[config.mk]
export PLATFORM = ihp-sg13g2
export DESIGN_NAME = alu_share_arbiter
export DESIGN_NICKNAME = d
export VERILOG_FILES = /design/src/rtl/alu_share_arbiter.sv
export SDC_FILE = /design/constraint.sdc
export NUM_CORES = 1
export LEC_CHECK = 0
export BUFFER_PORTS_ARGS = -buffer_cell sg13g2_buf_2
export CAP_MARGIN = 20
export CORE_MARGIN = 35
export CORE_UTILIZATION = 54
export CTS_CLUSTER_DIAMETER = 120
export CTS_CLUSTER_SIZE = 4
export DETAILED_ROUTE_END_ITERATION = 6
export GPL_TIMING_DRIVEN = 0
export PLACE_DENSITY = 0.81
export SETUP_SLACK_MARGIN = 0.02
export SLEW_MARGIN = 10
export SYNTH_ARGS = -nofsm -noshare
export SYNTH_HDL_FRONTEND = slang
export SYNTH_SLANG_ARGS = --single-unit
[constraint.sdc]
create_clock -name clk -period 1.5 [get_ports clk]
set_clock_uncertainty 0.05 [all_clocks]
set_input_delay 0.15 -clock clk [delete_from_list [all_inputs] [get_ports clk]]
set_output_delay 0.15 -clock clk [all_outputs]
set_load 0.02 [all_outputs]
[src/rtl/alu_share_arbiter.sv]
// alu_share_arbiter: round-robin time-sharing of one registered ALU
// (add/xor/and/or) between two requesters. One operation is in flight at a
// time: capture operands, execute, then hold the result until it is consumed.
module alu_share_arbiter #(
    parameter int WIDTH = 8
) (
    input  logic             clk,
    input  logic             rst,
    input  logic             req0,
    input  logic [1:0]       op0,
    input  logic [WIDTH-1:0] a0,
    input  logic [WIDTH-1:0] b0,
    input  logic             req1,
    input  logic [1:0]       op1,
    input  logic [WIDTH-1:0] a1,
    input  logic [WIDTH-1:0] b1,
    output logic             gnt0,
    output logic             gnt1,
    output logic [WIDTH-1:0] res,
    output logic             res_carry,
    output logic             res_id,
    output logic             res_valid,
    input  logic             res_ready,
    output logic             busy
);

    typedef enum logic [1:0] {
        IDLE = 2'd0,
        EXEC = 2'd1,
        HOLD = 2'd2
    } state_t;

    localparam logic [1:0] OP_ADD = 2'b00;
    localparam logic [1:0] OP_XOR = 2'b01;
    localparam logic [1:0] OP_AND = 2'b10;

    state_t           r_state;
    state_t           w_next_state;
    logic             w_capture;
    logic             w_release;
    logic             w_win_id;

    logic [1:0]       r_op;
    logic [WIDTH-1:0] r_a;
    logic [WIDTH-1:0] r_b;
    logic             r_id;
    logic             r_last_id;

    logic             r_gnt0;
    logic             r_gnt1;
    logic [WIDTH-1:0] r_res;
    logic             r_res_carry;
    logic             r_res_id;
    logic             r_res_valid;

    logic [WIDTH:0]   w_sum;
    logic [WIDTH-1:0] w_alu_res;
    logic             w_alu_carry;

    // State register.
    // NOTE: sequential state uses non-blocking assignments so every register
    // samples pre-edge values, independent of block evaluation order.
    always_ff @(posedge clk) begin
        if (rst) begin
            r_state <= IDLE;
        end else begin
            r_state <= w_next_state;
        end
    end

    // Next-state decode, capture/release strobes and round-robin winner.
    // NOTE: every signal written here gets a default first so no path leaves
    // it unassigned, which would otherwise infer a latch.
    always_comb begin
        w_next_state = r_state;
        w_capture    = 1'b0;
        w_release    = 1'b0;
        // Tie goes to the requester that did not win last; otherwise the
        // single requester (or don't-care when nobody requests).
        w_win_id     = (req0 && req1) ? ~r_last_id : req1;
        case (r_state)
            IDLE: begin
                if (req0 || req1) begin
                    w_capture    = 1'b1;
                    w_next_state = EXEC;
                end
            end
            EXEC: begin
                w_next_state = HOLD;
            end
            HOLD: begin
                if (r_res_valid && res_ready) begin
                    w_release    = 1'b1;
                    w_next_state = IDLE;
                end
            end
            default: begin
                w_next_state = IDLE;
            end
        endcase
    end

    // ALU on the captured operands; carry only meaningful for add.
    always_comb begin
        w_sum       = {1'b0, r_a} + {1'b0, r_b};
        w_alu_res   = w_sum[WIDTH-1:0];
        w_alu_carry = 1'b0;
        case (r_op)
            OP_ADD:  w_alu_carry = w_sum[WIDTH];
            OP_XOR:  w_alu_res   = r_a ^ r_b;
            OP_AND:  w_alu_res   = r_a & r_b;
            default: w_alu_res   = r_a | r_b;
        endcase
    end

    // Operand capture of the winning requester.
    // NOTE: these registers have no reset; they are only read in EXEC, which
    // is always preceded by a capture, so reset values would be dead logic.
    always_ff @(posedge clk) begin
        if (w_capture) begin
            r_op <= w_win_id ? op1 : op0;
            r_a  <= w_win_id ? a1  : a0;
            r_b  <= w_win_id ? b1  : b0;
            r_id <= w_win_id;
        end
    end

    // Grant pulses and round-robin history.
    always_ff @(posedge clk) begin
        if (rst) begin
            r_gnt0    <= 1'b0;
            r_gnt1    <= 1'b0;
            r_last_id <= 1'b1;
        end else begin
            r_gnt0 <= w_capture && !w_win_id;
            r_gnt1 <= w_capture &&  w_win_id;
            if (w_capture) begin
                r_last_id <= w_win_id;
            end
        end
    end

    // Result registers: loaded in EXEC, valid dropped on handshake, data kept.
    always_ff @(posedge clk) begin
        if (rst) begin
            r_res       <= '0;
            r_res_carry <= 1'b0;
            r_res_id    <= 1'b0;
            r_res_valid <= 1'b0;
        end else if (r_state == EXEC) begin
            r_res       <= w_alu_res;
            r_res_carry <= w_alu_carry;
            r_res_id    <= r_id;
            r_res_valid <= 1'b1;
        end else if (w_release) begin
            r_res_valid <= 1'b0;
        end
    end

    assign gnt0      = r_gnt0;
    assign gnt1      = r_gnt1;
    assign res       = r_res;
    assign res_carry = r_res_carry;
    assign res_id    = r_res_id;
    assign res_valid = r_res_valid;
    assign busy      = (r_state != IDLE);

endmodule
Word-level counts from Yosys, hierarchy flattened
Cells that the tools add are included. W data, S select, Z words.

Flip-flop bits (word level): 35. Bits of input ports: 41. Output and inout bits: 14. Word-level logic and storage cells: 49.

Add/sub/neg operators: 1. Eq/ne operators: 6. Mux-type cells: 15. Bitwise gates (word level): 4. Reductions and logical operators: 11.

Operators by type and width (number): $pmux W8 S3 (1); $mux W8 (2); $add A8 B8 Y9 (1); $and A8 B8 Y8 (1); $mux W1 (8); $or A8 B8 Y8 (1); $xor A8 B8 Y8 (1); $mux W2 (3); $pmux W2 S3 (1); $eq A2 B1 Y1 const B (2); $eq A2 B2 Y1 const B (2); $logic_and A1 B1 Y1 (4); $logic_not A2 Y1 (2); $ne A2 B2 Y1 const B (2); $reduce_bool A2 Y1 (2); $reduce_and A2 Y1 (1); $logic_not A1 Y1 (1); $logic_or A1 B1 Y1 (1); $not A1 Y1 (1).

Longest topological paths before layout
Gate-level depths: netlist of the first run.

Depth in word-level cells: 5. Mapped depth: 7. Depth with buffers taken out: 6.

Worst setup path after synthesis of the first run
OpenSTA, ideal clock, no wires.

Kind: reg2reg. Start point: register r_b[0]. End point: register r_res[5] (netlist: res[5]). Library setup time: 138 ps. Data arrival time: 934 ps. Data required time: 1312 ps. Slack: 377 ps. Stages on the path, launching flop included: 7. Path buffers: 0. Period minus slack after synthesis: 1123 ps. Path through: dfrbpq_1 a22oi_1 or4_1 and2_1 a221oi_1 nor3_1 a221oi_1.

Longest elaborated chain between the ends: 2.

Ends and longest elaborated chain: start, declared (RTL line 45) `logic [WIDTH-1:0] r_b;`; start signal, assigned (RTL line 123) `r_b <= w_win_id ? b1 : b0;`; $add A8 B8 Y9 (RTL line 105) `w_sum = {1'b0, r_a} + {1'b0, r_b};`; $pmux W8 S3 (RTL line 108) `case (r_op)`; end signal, assigned (RTL line 151) `r_res <= w_alu_res;`; end, declared (RTL line 51) `logic [WIDTH-1:0] r_res;`.

Every way passes these cells. A chain may end at the register's enable or synchronous reset.

Worst setup path after layout of the first run
Start point: register r_state[1]. End point: register r_res[4] (netlist: res[4]).

Longest elaborated chain between the ends: 1.

Ends and longest elaborated chain: start, declared (RTL line 37) `state_t r_state;`; start signal, assigned (RTL line 67) `r_state <= w_next_state;`; $eq A2 B1 Y1 (RTL line 150) `end else if (r_state == EXEC) begin`.

Every way passes these cells.

==> results of run 1 <==
-- cell families (layout without fill, tap and decap cells) --
group,Yosys count,in the layout
mux,1,1
compound gates,73,73
simple gates,109,109
other cells,1,35
flops,35,35
buf+inv,22,101
xor+xnor,5,5
-- metrics by stage --
step / area (um2) / hold slack [ps] / total power, uW / util, % / setup slack, ps
finish: 4629 / 69.12 / 2734 / 71.04 / 185.7
global route: 4629 / 48.14 / 2866 / 71.04 / 76.22
CTS: 4627 / 58.20 / 2737 / 71.01 / 131.1
detailed placement: 4469 / 248.8 / 2275 / 68.59 / 137.8
global placement: 4382 / 237.3 / 2231 / 67.25 / 265.7
floorplan: 3901 / 227.7 / 2049 / - / 377.3
-- worst register-to-register path, delay by kind of cell, from the launching register on --
family	cells	stage delay, ps
compound gates	2	190
buf+inv	4	620
flops	1	220
simple gates	1	100
-- registers in the layout, summed over array words and instances (netlist names), 2 cells and up --
signal,cells
r_a,8
r_b,8
r_op,2
r_state,2
res,8
-- how the worst max path moves through the flow --
stage	endpoint	startpoint	slack, ps
floorplan	res[5]	r_b[0]	380
global placement	res[5]	r_b[0]	270
detailed placement	r_op[1]	r_state[1]	140
CTS	r_op[1]	r_state[1]	130
global route	r_a[4]	r_state[1]	80
finish	res[4]	r_state[1]	190
-- synthesized netlist by cell type, drive strengths merged --
master,n
nand2,52
dfrbpq,35
a22oi,22
a21oi,21
o21ai,17
buf,13
nor2,13
inv,9
nor2b,9
a221oi,8
nand2b,6
a21o,5
and2,5
nor3,5
nand3,4
or3,4
and3,3
xor2,3
nand4,2
nor4,2
or4,2
xnor2,2
mux2,1
nand3b,1
or2,1
tiehi,1
-- layer usage --
metal / vias to the layer above / track usage, % / wire, um
Metal1: 1089 / - / -
Metal3: 37 / 8.588 / 4236
Metal4: 0 / 0 / 216
Metal5: - / 0 / 0
Metal2: 919 / 11.29 / 4007
-- power by group through the flow --
stage	registers [uW]	logic [uW]	clock network [uW]
2_1_floorplan	1600	452	0
3_3_place_gp	1600	631	0
3_5_place_dp	1610	667	0
4_1_cts	1590	670	474
5_1_grt	1610	749	507
6_report	1590	676	465
-- what timing repair did --
action / CTS / global route
hold endpoints to repair: 0 / 0
resized for setup: 0 / 1
setup endpoints to repair: 0 / 4
-- layout make-up --
cell class | count | area [um2]
flip-flops and latches | 35 | 1715
clock buffers | 9 | 130.6
inverters | 9 | 48.99
multi-input cells | 188 | 1787
tie cells | 35 | 254.0
clock inverters | 5 | 27.22
plain buffers | 13 | 96.16
repair buffers | 65 | 569.7
fillers | 325 | 1887
==> metrics.log, run 1 <==
INFO  metric status = finished, final reports clean
INFO  metric post_route_cells_drive_above_1_share = between 10% and 20%
INFO  metric timing.final.hold_violations = 0
INFO  metric maxCapViolCount = 0
INFO  metric overflow = 0
INFO  metric synth_area_per_cell = approximately 15 um2
INFO  metric tritoncts = done
INFO  metric dr.first_iter.drc_count = between 70 and 80
INFO  metric min_path_cells = 3
INFO  metric number_of_buffers_between_clock_root_and_the_deepest_sink = 2
INFO  metric final_cell_count_no_fill = 359
INFO  metric grt_first_pass_wirelength = around 13 mm
INFO  metric worstHoldEndpoint = r_b[1]
INFO  metric drtPass1Iterations = 4
INFO  metric die_height = around 150 um
INFO  metric p_comb_share = 24.7%
INFO  metric worstSkewPairLatency = between 200 and 250 ps
INFO  metric drc_errors = 0
INFO  metric routed_via_density = ~5.7
INFO  metric reg2reg_from = r_state[1]
INFO  metric cts_root_buf = sg13g2_buf_4
INFO  metric worst_voltage_drop_across_the_vdd_grid = 0.005648 V
INFO  metric netlist_top_cells_area = sg13g2_dfrbpq_1, sg13g2_nand2_1, sg13g2_a22oi_1, sg13g2_a21oi_1, sg13g2_o21ai_1
INFO  metric clkTransAtPathRegs = 50 ps
INFO  metric fraction_of_the_mapped_netlist_area_in_simple_logic_gates = 25.38%
INFO  metric switchingPower = 742.2 uW
INFO  metric critPathMaxFanout = 8
INFO  metric number_of_distinct_standard_cells_referenced_by_the_synthesized_netlist = 30
INFO  metric synth_xor_area_share = 1.987%
INFO  metric hp_class = in2reg
INFO  metric cell_with_the_biggest_individual_delay_on_the_critical_path = sg13g2_dfrbpq_1
INFO  metric antenna_cells = 0
INFO  metric most_frequent_standard_cell_in_the_layout_excluding_fill_and_tap_cells = sg13g2_buf_2
INFO  metric first_global_vias = 2051
INFO  metric postSynthRegisterBits = 35
INFO  metric routabilityCongestion = ~0.54
INFO  metric synth.cell_area = roughly 3700 um2
INFO  metric synth_compound_gate_area_share = between 20% and 30%
INFO  metric ordered_cell_list_for_the_critical_path = nand2b_1 -> buf_1 -> buf_1 -> buf_1 -> buf_1 -> a21oi_1 -> a221oi_1
INFO  metric initial_utilization = a little under three fifths
INFO  metric dieArea = 23180 um2
INFO  metric dp.final_hpwl = 7.017 mm
INFO  metric final-setup-viol-count = 0
INFO  metric portBuffers = 53
INFO  metric worstPathArrival = 1350 ps
INFO  metric fin_nets = between 300 and 400
INFO  metric largest_net_degree_at_the_start_of_global_routing = 9
INFO  metric yosysWarningCount = 1
INFO  metric netlist_instances = roughly 250
INFO  metric average_wire_per_cell_in_the_routed_design = between 20 and 25 um
INFO  metric drt.antenna.violating_nets = 0
INFO  metric internal-power = 1992 uW
INFO  metric route.vias.total = 2045
INFO  metric synthMuxAreaShare = 0.4966%
INFO  metric startpoint_type = flop
INFO  metric timing.hold.worst.start = b0[1]
INFO  metric buffer_and_inverter_count_on_the_worst_path = 4
INFO  metric finalWirelength = 8.461 mm
INFO  metric timing.reg2reg.worst_path_depth = 7
INFO  metric rsz_0062_raised_after_global_routing = no
INFO  metric place.detailed.instances = ~350
INFO  metric core-area = 6516 um2
INFO  metric clkSinkCount = 35
INFO  metric power_switching_share = a little over a quarter
INFO  metric slew_headroom = 80.92%
INFO  metric cp_top_family = buffers and inverters
INFO  metric netlist.top_cell.by_area = sg13g2_dfrbpq_1
INFO  metric initial_antenna_violation_count = 0
INFO  metric worst_pin_slew = approximately 480 ps
INFO  metric drv_fanout = 0
INFO  metric share_seq_of_total_power = 58.3%
INFO  metric critical_path_class = reg2reg
INFO  metric fin_crit_sh = between 80% and 90%
INFO  metric ios = 55
INFO  metric worst_setup_path_end_kind = flop
INFO  metric n_tap_cell = 0
INFO  metric clock_power_share = ~17%
INFO  metric fmax = 760.9 MHz
INFO  metric most-common-layout-cells = sg13g2_buf_2, sg13g2_nand2_1, sg13g2_dfrbpq_1, sg13g2_tiehi, sg13g2_buf_1
INFO  metric cp_num_cells = 7
INFO  metric postCtsSetupBuffers = 0
INFO  metric synth_seq_area_share = a little under half
INFO  metric areaGrowthSynthToFinish = 26.66%
INFO  metric cts_inserted_buffers = 9
INFO  metric rrSetupSlack = approximately 190 ps
INFO  metric leakage = between 0.1 and 0.15 uW
INFO  metric grt_use_total = between 4 and 5%
INFO  metric finalWorstPathRequiredPeriod = about 1300 ps
INFO  metric cts_max_level = 3
INFO  metric critPathMaxStageDelay = 220 ps
INFO  metric synth_comb_area_leader = simple AND/OR/NAND/NOR gates
INFO  metric die_wd = 152.3 um
INFO  metric r2r-end = res[4]
INFO  metric setup_total_negative_slack = 0 ps
INFO  metric std_cell_rows = 21
INFO  metric critPathRequiredTime = between 1500 and 2000 ps
INFO  metric power_density = about 600 nW/um2
INFO  metric cts_hold_repair.buffers = 0
INFO  metric drv_slew = 0
INFO  metric synth_top_area_share = 46.93%
INFO  metric crit_path_frequent_cell = sg13g2_buf_1
Power figures use the tool's default switching activity.
==> inputs of run 2 (changes only) <==
--- a/config.mk
+++ b/config.mk
@@ -5,7 +5,7 @@
 export SDC_FILE = /design/constraint.sdc
 export NUM_CORES = 1
 export LEC_CHECK = 0
-export BUFFER_PORTS_ARGS = -buffer_cell sg13g2_buf_2
+export BUFFER_PORTS_ARGS = -buffer_cell sg13g2_buf_4
 export CAP_MARGIN = 20
 export CORE_MARGIN = 35
 export CORE_UTILIZATION = 54
==> metrics.log, run 2 (same netlist as run 1, synthesis figures left out) <==
INFO  metric portBuffers = 53 (unchanged)
INFO  metric dp.final_hpwl = 7.063 mm (+0.65%)
INFO  metric antenna_cells = 0 (unchanged)
INFO  metric std_cell_rows = 21 (unchanged)
INFO  metric maxCapViolCount = 0 (unchanged)
INFO  metric rrSetupSlack = 160 ps (-30 ps)
INFO  metric cts_inserted_buffers = 9 (unchanged)
INFO  metric drv_fanout = 0 (unchanged)
INFO  metric hp_class = in2reg
INFO  metric areaGrowthSynthToFinish = 34.56%
INFO  metric drt.antenna.violating_nets = 0 (unchanged)
INFO  metric reg2reg_from = r_state[1]
INFO  metric leakage = 0.1325 uW (-5.5%)
INFO  metric dieArea = 23180 um2 (unchanged)
INFO  metric fmax = 746.2 MHz (-1.9%)
INFO  metric cts_max_level = 3 (unchanged)
INFO  metric critPathRequiredTime = 1530 ps (about the same)
INFO  metric clkTransAtPathRegs = 40 ps (about the same)
INFO  metric clock_power_share = 16.5% (-0.5 points)
INFO  metric r2r-end = res[4]
INFO  metric timing.hold.worst.start = a0[3]
INFO  metric timing.final.hold_violations = 0 (unchanged)
INFO  metric critPathMaxFanout = 8 (unchanged)
INFO  metric worst_voltage_drop_across_the_vdd_grid = 0.008756 V (+55%)
INFO  metric p_comb_share = 25.7% (+1.0 points)
INFO  metric routed_via_density = 5.632 (-1.1%)
INFO  metric critPathLaunch = r_state[1]
INFO  metric timing.hold.ws = 75.13 ps (+6.010 ps)
INFO  metric share_seq_of_total_power = 57.8% (-0.5 points)
INFO  metric route.vias.total = 2022 (-1.1%)
INFO  metric fin_crit_sh = 89.34% (+1.7 points)
INFO  metric setup_total_negative_slack = 0 ps (unchanged)
INFO  metric cts_root_buf = sg13g2_buf_4
INFO  metric power_switching_share = 26.48% (-0.66 points)
INFO  metric postCtsSetupBuffers = 0 (unchanged)
INFO  metric most_frequent_standard_cell_in_the_layout_excluding_fill_and_tap_cells = sg13g2_buf_4
INFO  metric clkSinkCount = 35 (unchanged)
INFO  metric globalRoutemetal2Util = 11.18% (-0.11 points)
INFO  metric gr-usage-metal3 = 8.854% (+0.27 points)
INFO  metric critical_path_class = reg2reg
INFO  metric average_wire_per_cell_in_the_routed_design = 23.82 um (+1.1%)
INFO  metric startpoint_type = flop
INFO  metric finalWorstPathRequiredPeriod = 1340 ps (+25.76 ps)
INFO  metric worst_setup_path_end_kind = flop
INFO  metric switchingPower = 732.1 uW (-1.4%)
INFO  metric status = finished, final reports clean
INFO  metric post_route_cells_drive_above_1_share = 18.94% (unchanged)
INFO  metric slew_headroom = 79.95% (-0.97 points)
INFO  metric routabilityCongestion = 0.5381 (-0.33%)
INFO  metric worstHoldEndpoint = r_a[3]
INFO  metric number_of_buffers_between_clock_root_and_the_deepest_sink = 2 (unchanged)
INFO  metric die_height = 152.3 um (unchanged)
INFO  metric overflow = 0 (unchanged)
INFO  metric timing.reg2reg.worst_path_depth = 7 (unchanged)
INFO  metric finalWirelength = 8.551 mm (+1.1%)
INFO  metric n_tap_cell = 0 (unchanged)
INFO  metric dr.first_iter.drc_count = 111 (+50%)
INFO  metric grt_first_pass_wirelength = 13.11 mm (+0.39%)
INFO  metric worstPathArrival = 1370 ps (+20 ps)
INFO  metric grt_use_total = 4.955% (+0.050 points)
INFO  metric drv_slew = 0 (unchanged)
INFO  metric drtPass1Iterations = 4 (unchanged)
INFO  metric most-common-layout-cells = sg13g2_buf_4, sg13g2_nand2_1, sg13g2_dfrbpq_1, sg13g2_tiehi, sg13g2_buf_1
INFO  metric worstSkewPairLatency = 220 ps (about the same)
INFO  metric initial_utilization = 56.08% (unchanged)
INFO  metric fin_nets = 397 (unchanged)
INFO  metric grt_busiest_layer = Metal2
INFO  metric tritoncts = done
INFO  metric final-setup-viol-count = 0 (unchanged)
INFO  metric drc_errors = 0 (unchanged)
INFO  metric internal-power = 2032 uW (+2.0%)
INFO  metric min_path_cells = 3 (unchanged)
INFO  metric largest_net_degree_at_the_start_of_global_routing = 9 (unchanged)
INFO  metric core-area = 6516 um2 (unchanged)
INFO  metric ios = 55 (unchanged)
INFO  metric worst_pin_slew = 502.6 ps (+24.34 ps)
INFO  metric initial_antenna_violation_count = 0 (unchanged)
INFO  metric first_global_vias = 2062 (+0.54%)
INFO  metric gr-usage-metal4 = 0% (unchanged)
INFO  metric rsz_0062_raised_after_global_routing = no
INFO  metric die_wd = 152.3 um (unchanged)
INFO  metric power_density = 562.2 nW/um2 (-4.8%)
[run 2: cell types whose count changed in the layout (fill, tap and decap cells not counted)]
cell	delta
sg13g2_buf_4	+53
sg13g2_buf_2	-53
[run 2: cell type report]
| cell class | count | area (um2) |
|---|---|---|
| multi-input combinational | 188 | 1787 |
| clock buffer | 9 | 130.6 |
| buffer | 13 | 96.16 |
| sequential | 35 | 1715 |
| clock inverter | 5 | 27.22 |
| fill | 303 | 1598 |
| timing repair buffer | 65 | 858.2 |
| inverter | 9 | 48.99 |
| tie | 35 | 254.0 |
[run 2: worst max path at each step]
stage                     endpoint  slack, ps  cells after the start
after floorplan             res[5]        380                      6
after global placement      res[5]        270                      6
after detailed placement   r_op[1]        150                      8
after CTS                  r_op[1]        140                      8
after global routing        res[2]         70                      7
final                       res[4]        160                      7
[run 2: worst max-delay path, stage by stage, from the launching register on]
cell and delay [ps]:
sg13g2_dfrbpq_1 230, sg13g2_nand2b_1 110, sg13g2_buf_1 100, sg13g2_buf_1 190, sg13g2_buf_1 150, sg13g2_buf_1 180, sg13g2_a21oi_1 70, sg13g2_a221oi_1 120
[run 2: metrics by stage]
step | setup slack, ps | cell area (um2) | cells | total power (uW) | utilization [%]
after floorplan | 377.3 | 3901 | 280 | 2049 | -
after global placement | 265.2 | 4670 | 333 | 2275 | 71.68
after detailed placement | 154.1 | 4757 | 345 | 2315 | 73.02
after CTS | 142.7 | 4915 | 359 | 2772 | 75.44
after global routing | 65.21 | 4917 | 359 | 2906 | 75.47
final | 159.9 | 4917 | 359 | 2765 | 75.47
[run 2: power by group through the flow]
| stage | logic, uW | registers [uW] | clock network, uW |
|---|---|---|---|
| finish | 712 | 1600 | 456 |
| global route | 788 | 1610 | 504 |
| CTS | 709 | 1600 | 467 |
| detailed placement | 705 | 1610 | 0 |
| global placement | 672 | 1600 | 0 |
| floorplan | 452 | 1600 | 0 |
[run 2: what timing repair did]
action                                  CTS  global route
hold buffers                              0             0
resized for setup                         0             1
endpoints found under the setup margin    0             1
endpoints found under the hold margin     0             0
[run 2: routing by layer]
layer | wire [um] | vias up
Metal1 | - | 1086
Metal2 | 4192 | 904
Metal3 | 4283 | 32
Metal4 | 75 | 0
Metal5 | 0 | -
==> inputs of run 3 (changes only) <==
--- a/config.mk
+++ b/config.mk
@@ -14,6 +14,7 @@
 export DETAILED_ROUTE_END_ITERATION = 6
 export GPL_TIMING_DRIVEN = 0
 export PLACE_DENSITY = 0.81
+export RECOVER_POWER = 50
 export SETUP_SLACK_MARGIN = 0.02
 export SLEW_MARGIN = 10
 export SYNTH_ARGS = -nofsm -noshare
==> metrics.log, run 3 (same netlist as run 1, synthesis figures left out) <==
INFO  metric status = finished, final reports clean
INFO  metric rrSetupSlack = 160 ps (about the same)
INFO  metric std_cell_rows = 21 (unchanged)
INFO  metric reg2reg_from = r_state[1]
INFO  metric most-common-layout-cells = sg13g2_nand2_1, sg13g2_buf_4, sg13g2_buf_1, sg13g2_dfrbpq_1, sg13g2_tiehi
INFO  metric cts_hold_repair.buffers = 0 (unchanged)
INFO  metric finalWorstPathRequiredPeriod = 1336 ps (-4.475 ps)
INFO  metric maxCapViolCount = 0 (unchanged)
INFO  metric dieArea = 23180 um2 (unchanged)
INFO  metric worstPathArrival = 1360 ps (about the same)
INFO  metric initial_antenna_violation_count = 0 (unchanged)
INFO  metric worst_voltage_drop_across_the_vdd_grid = 0.008736 V (-0.23%)
INFO  metric routabilityCongestion = 0.5381 (unchanged)
INFO  metric final-setup-viol-count = 0 (unchanged)
INFO  metric hp_class = in2reg
INFO  metric number_of_buffers_between_clock_root_and_the_deepest_sink = 2 (unchanged)
INFO  metric routed_via_density = 5.663 (+0.54%)
INFO  metric power_density = 568.0 nW/um2 (+1.0%)
INFO  metric portBuffers = 53 (unchanged)
INFO  metric post_route_cells_drive_above_1_share = 14.76% (-4.2 points)
INFO  metric grt_first_pass_wirelength = 13.11 mm (unchanged)
INFO  metric largest_net_degree_at_the_start_of_global_routing = 9 (unchanged)
INFO  metric cts_root_buf = sg13g2_buf_4
INFO  metric r2r-end = res[4]
INFO  metric clkSinkCount = 35 (unchanged)
INFO  metric drtPass1Iterations = 4 (unchanged)
INFO  metric fin_nets = 397 (unchanged)
INFO  metric cts_inserted_buffers = 9 (unchanged)
INFO  metric drt.antenna.violating_nets = 0 (unchanged)
INFO  metric first_global_vias = 2062 (unchanged)
INFO  metric setup_total_negative_slack = 0 ps (unchanged)
INFO  metric leakage = 0.1344 uW (+1.4%)
INFO  metric n_tap_cell = 0 (unchanged)
INFO  metric critPathMaxFanout = 8 (unchanged)
INFO  metric die_height = 152.3 um (unchanged)
INFO  metric grt_use_total = 4.955% (unchanged)
INFO  metric antenna_cells = 0 (unchanged)
INFO  metric nFillCells = 318 (+5.0%)
INFO  metric layout.core_utilization = 73.85% (-1.6 points)
INFO  metric dr.first_iter.drc_count = 84 (-24%)
INFO  metric worstSkewPairLatency = 220 ps (about the same)
INFO  metric drc_errors = 0 (unchanged)
INFO  metric die_wd = 152.3 um (unchanged)
INFO  metric core-area = 6516 um2 (unchanged)
INFO  metric drv_slew = 0 (unchanged)
INFO  metric critPathRequiredTime = 1530 ps (about the same)
INFO  metric tritoncts = done
INFO  metric critPathLaunch = r_state[1]
INFO  metric route.vias.total = 2033 (+0.54%)
INFO  metric areaGrowthSynthToFinish = 31.68%
INFO  metric ios = 55 (unchanged)
INFO  metric timing.reg2reg.worst_path_depth = 7 (unchanged)
INFO  metric initial_utilization = 56.08% (unchanged)
INFO  metric cts_max_level = 3 (unchanged)
INFO  metric worst_pin_slew = 502.1 ps (-0.5181 ps)
INFO  metric clkTransAtPathRegs = 40 ps (about the same)
INFO  metric crit_end = res[4]
INFO  metric timing.final.hold_violations = 0 (unchanged)
INFO  metric critical_path_class = reg2reg
INFO  metric fmax = 748.7 MHz (+0.34%)
INFO  metric drv_fanout = 0 (unchanged)
INFO  metric worst_setup_path_end_kind = flop
INFO  metric average_wire_per_cell_in_the_routed_design = 23.70 um (-0.48%)
INFO  metric finalWirelength = 8.510 mm (-0.48%)
INFO  metric rsz_0062_raised_after_global_routing = no
INFO  metric most_frequent_standard_cell_in_the_layout_excluding_fill_and_tap_cells = sg13g2_nand2_1
INFO  metric dp.final_hpwl = 7.063 mm (unchanged)
INFO  metric startpoint_type = flop
INFO  metric slew_headroom = 79.97% (about the same)
INFO  metric overflow = 0 (unchanged)
INFO  metric fin_crit_sh = 89.04% (-0.30 points)
==> run 3: cell count changes in the layout (fill, tap and decap cells not counted) <==
cell,previous run,this run
sg13g2_buf_1,23,37
sg13g2_nor2_1,11,12
sg13g2_nor2_2,2,1
sg13g2_buf_4,62,48
==> run 3: worst min path at each step <==
stage,startpoint,end,slack (ps),cells after the start
3_5_place_dp,res[3],res[3],240,2
5_1_grt,b0[2],r_b[2],60,3
3_3_place_gp,res[3],res[3],240,2
6_report,a0[7],r_a[7],80,3
4_1_cts,a0[7],r_a[7],60,3
2_1_floorplan,b0[2],r_b[2],230,2
==> run 3: layout make-up <==
cell class	count	area [um2]	area share (%)
Timing Repair Buffer	65	756.6	15.72
Buffer	13	96.16	1.998
Clock inverter	5	27.22	0.5656
Tie cell	35	254.0	5.279
Inverter	9	48.99	1.018
Sequential cell	35	1715	35.63
Clock buffer	9	130.6	2.715
Multi-Input combinational cell	188	1784	37.07
==> run 3: where the power goes <==
group,internal [uW],total (uW),switching [uW]
registers,1470,1590,122
clock network,230,457,227
logic,302,682,380
==> run 3: repair_timing <==
action / 4_1_cts / 5_1_grt
endpoints found under the setup margin: 0 / 1
setup buffers: 0 / 0
resized for setup: 0 / 1
==> run 3: worst max-delay path: stages (launching register included) <==
cell	delay, ps
sg13g2_dfrbpq_1	230
sg13g2_nand2b_1	110
sg13g2_buf_1	100
sg13g2_buf_1	190
sg13g2_buf_1	150
sg13g2_buf_1	170
sg13g2_a21oi_1	70
sg13g2_a221oi_1	130
==> run 3: through the flow <==
stage | total power [uW] | instances | instance area [um2] | hold WS [ps] | worst slack (ps)
final | 2733 | 359 | 4812 | 78.17 | 164.4
after global placement | 2275 | 333 | 4670 | 241.6 | 265.2
after CTS | 2772 | 359 | 4915 | 63.51 | 142.7
after global routing | 2874 | 359 | 4812 | 60.15 | 65.21
after detailed placement | 2315 | 345 | 4757 | 244.1 | 154.1
after floorplan | 2049 | 280 | 3901 | 227.7 | 377.3
==> run 3: per-layer routing <==
metal / global-route usage (%) / part of all wire [%] / up-vias / routed length [um]
Metal5: 0 / 0 / - / 0
Metal4: 0 / 2.2 / 0 / 190
Metal3: 8.854 / 50 / 30 / 4294
Metal2: 11.18 / 47 / 916 / 4025
Metal1: - / - / 1087 / -
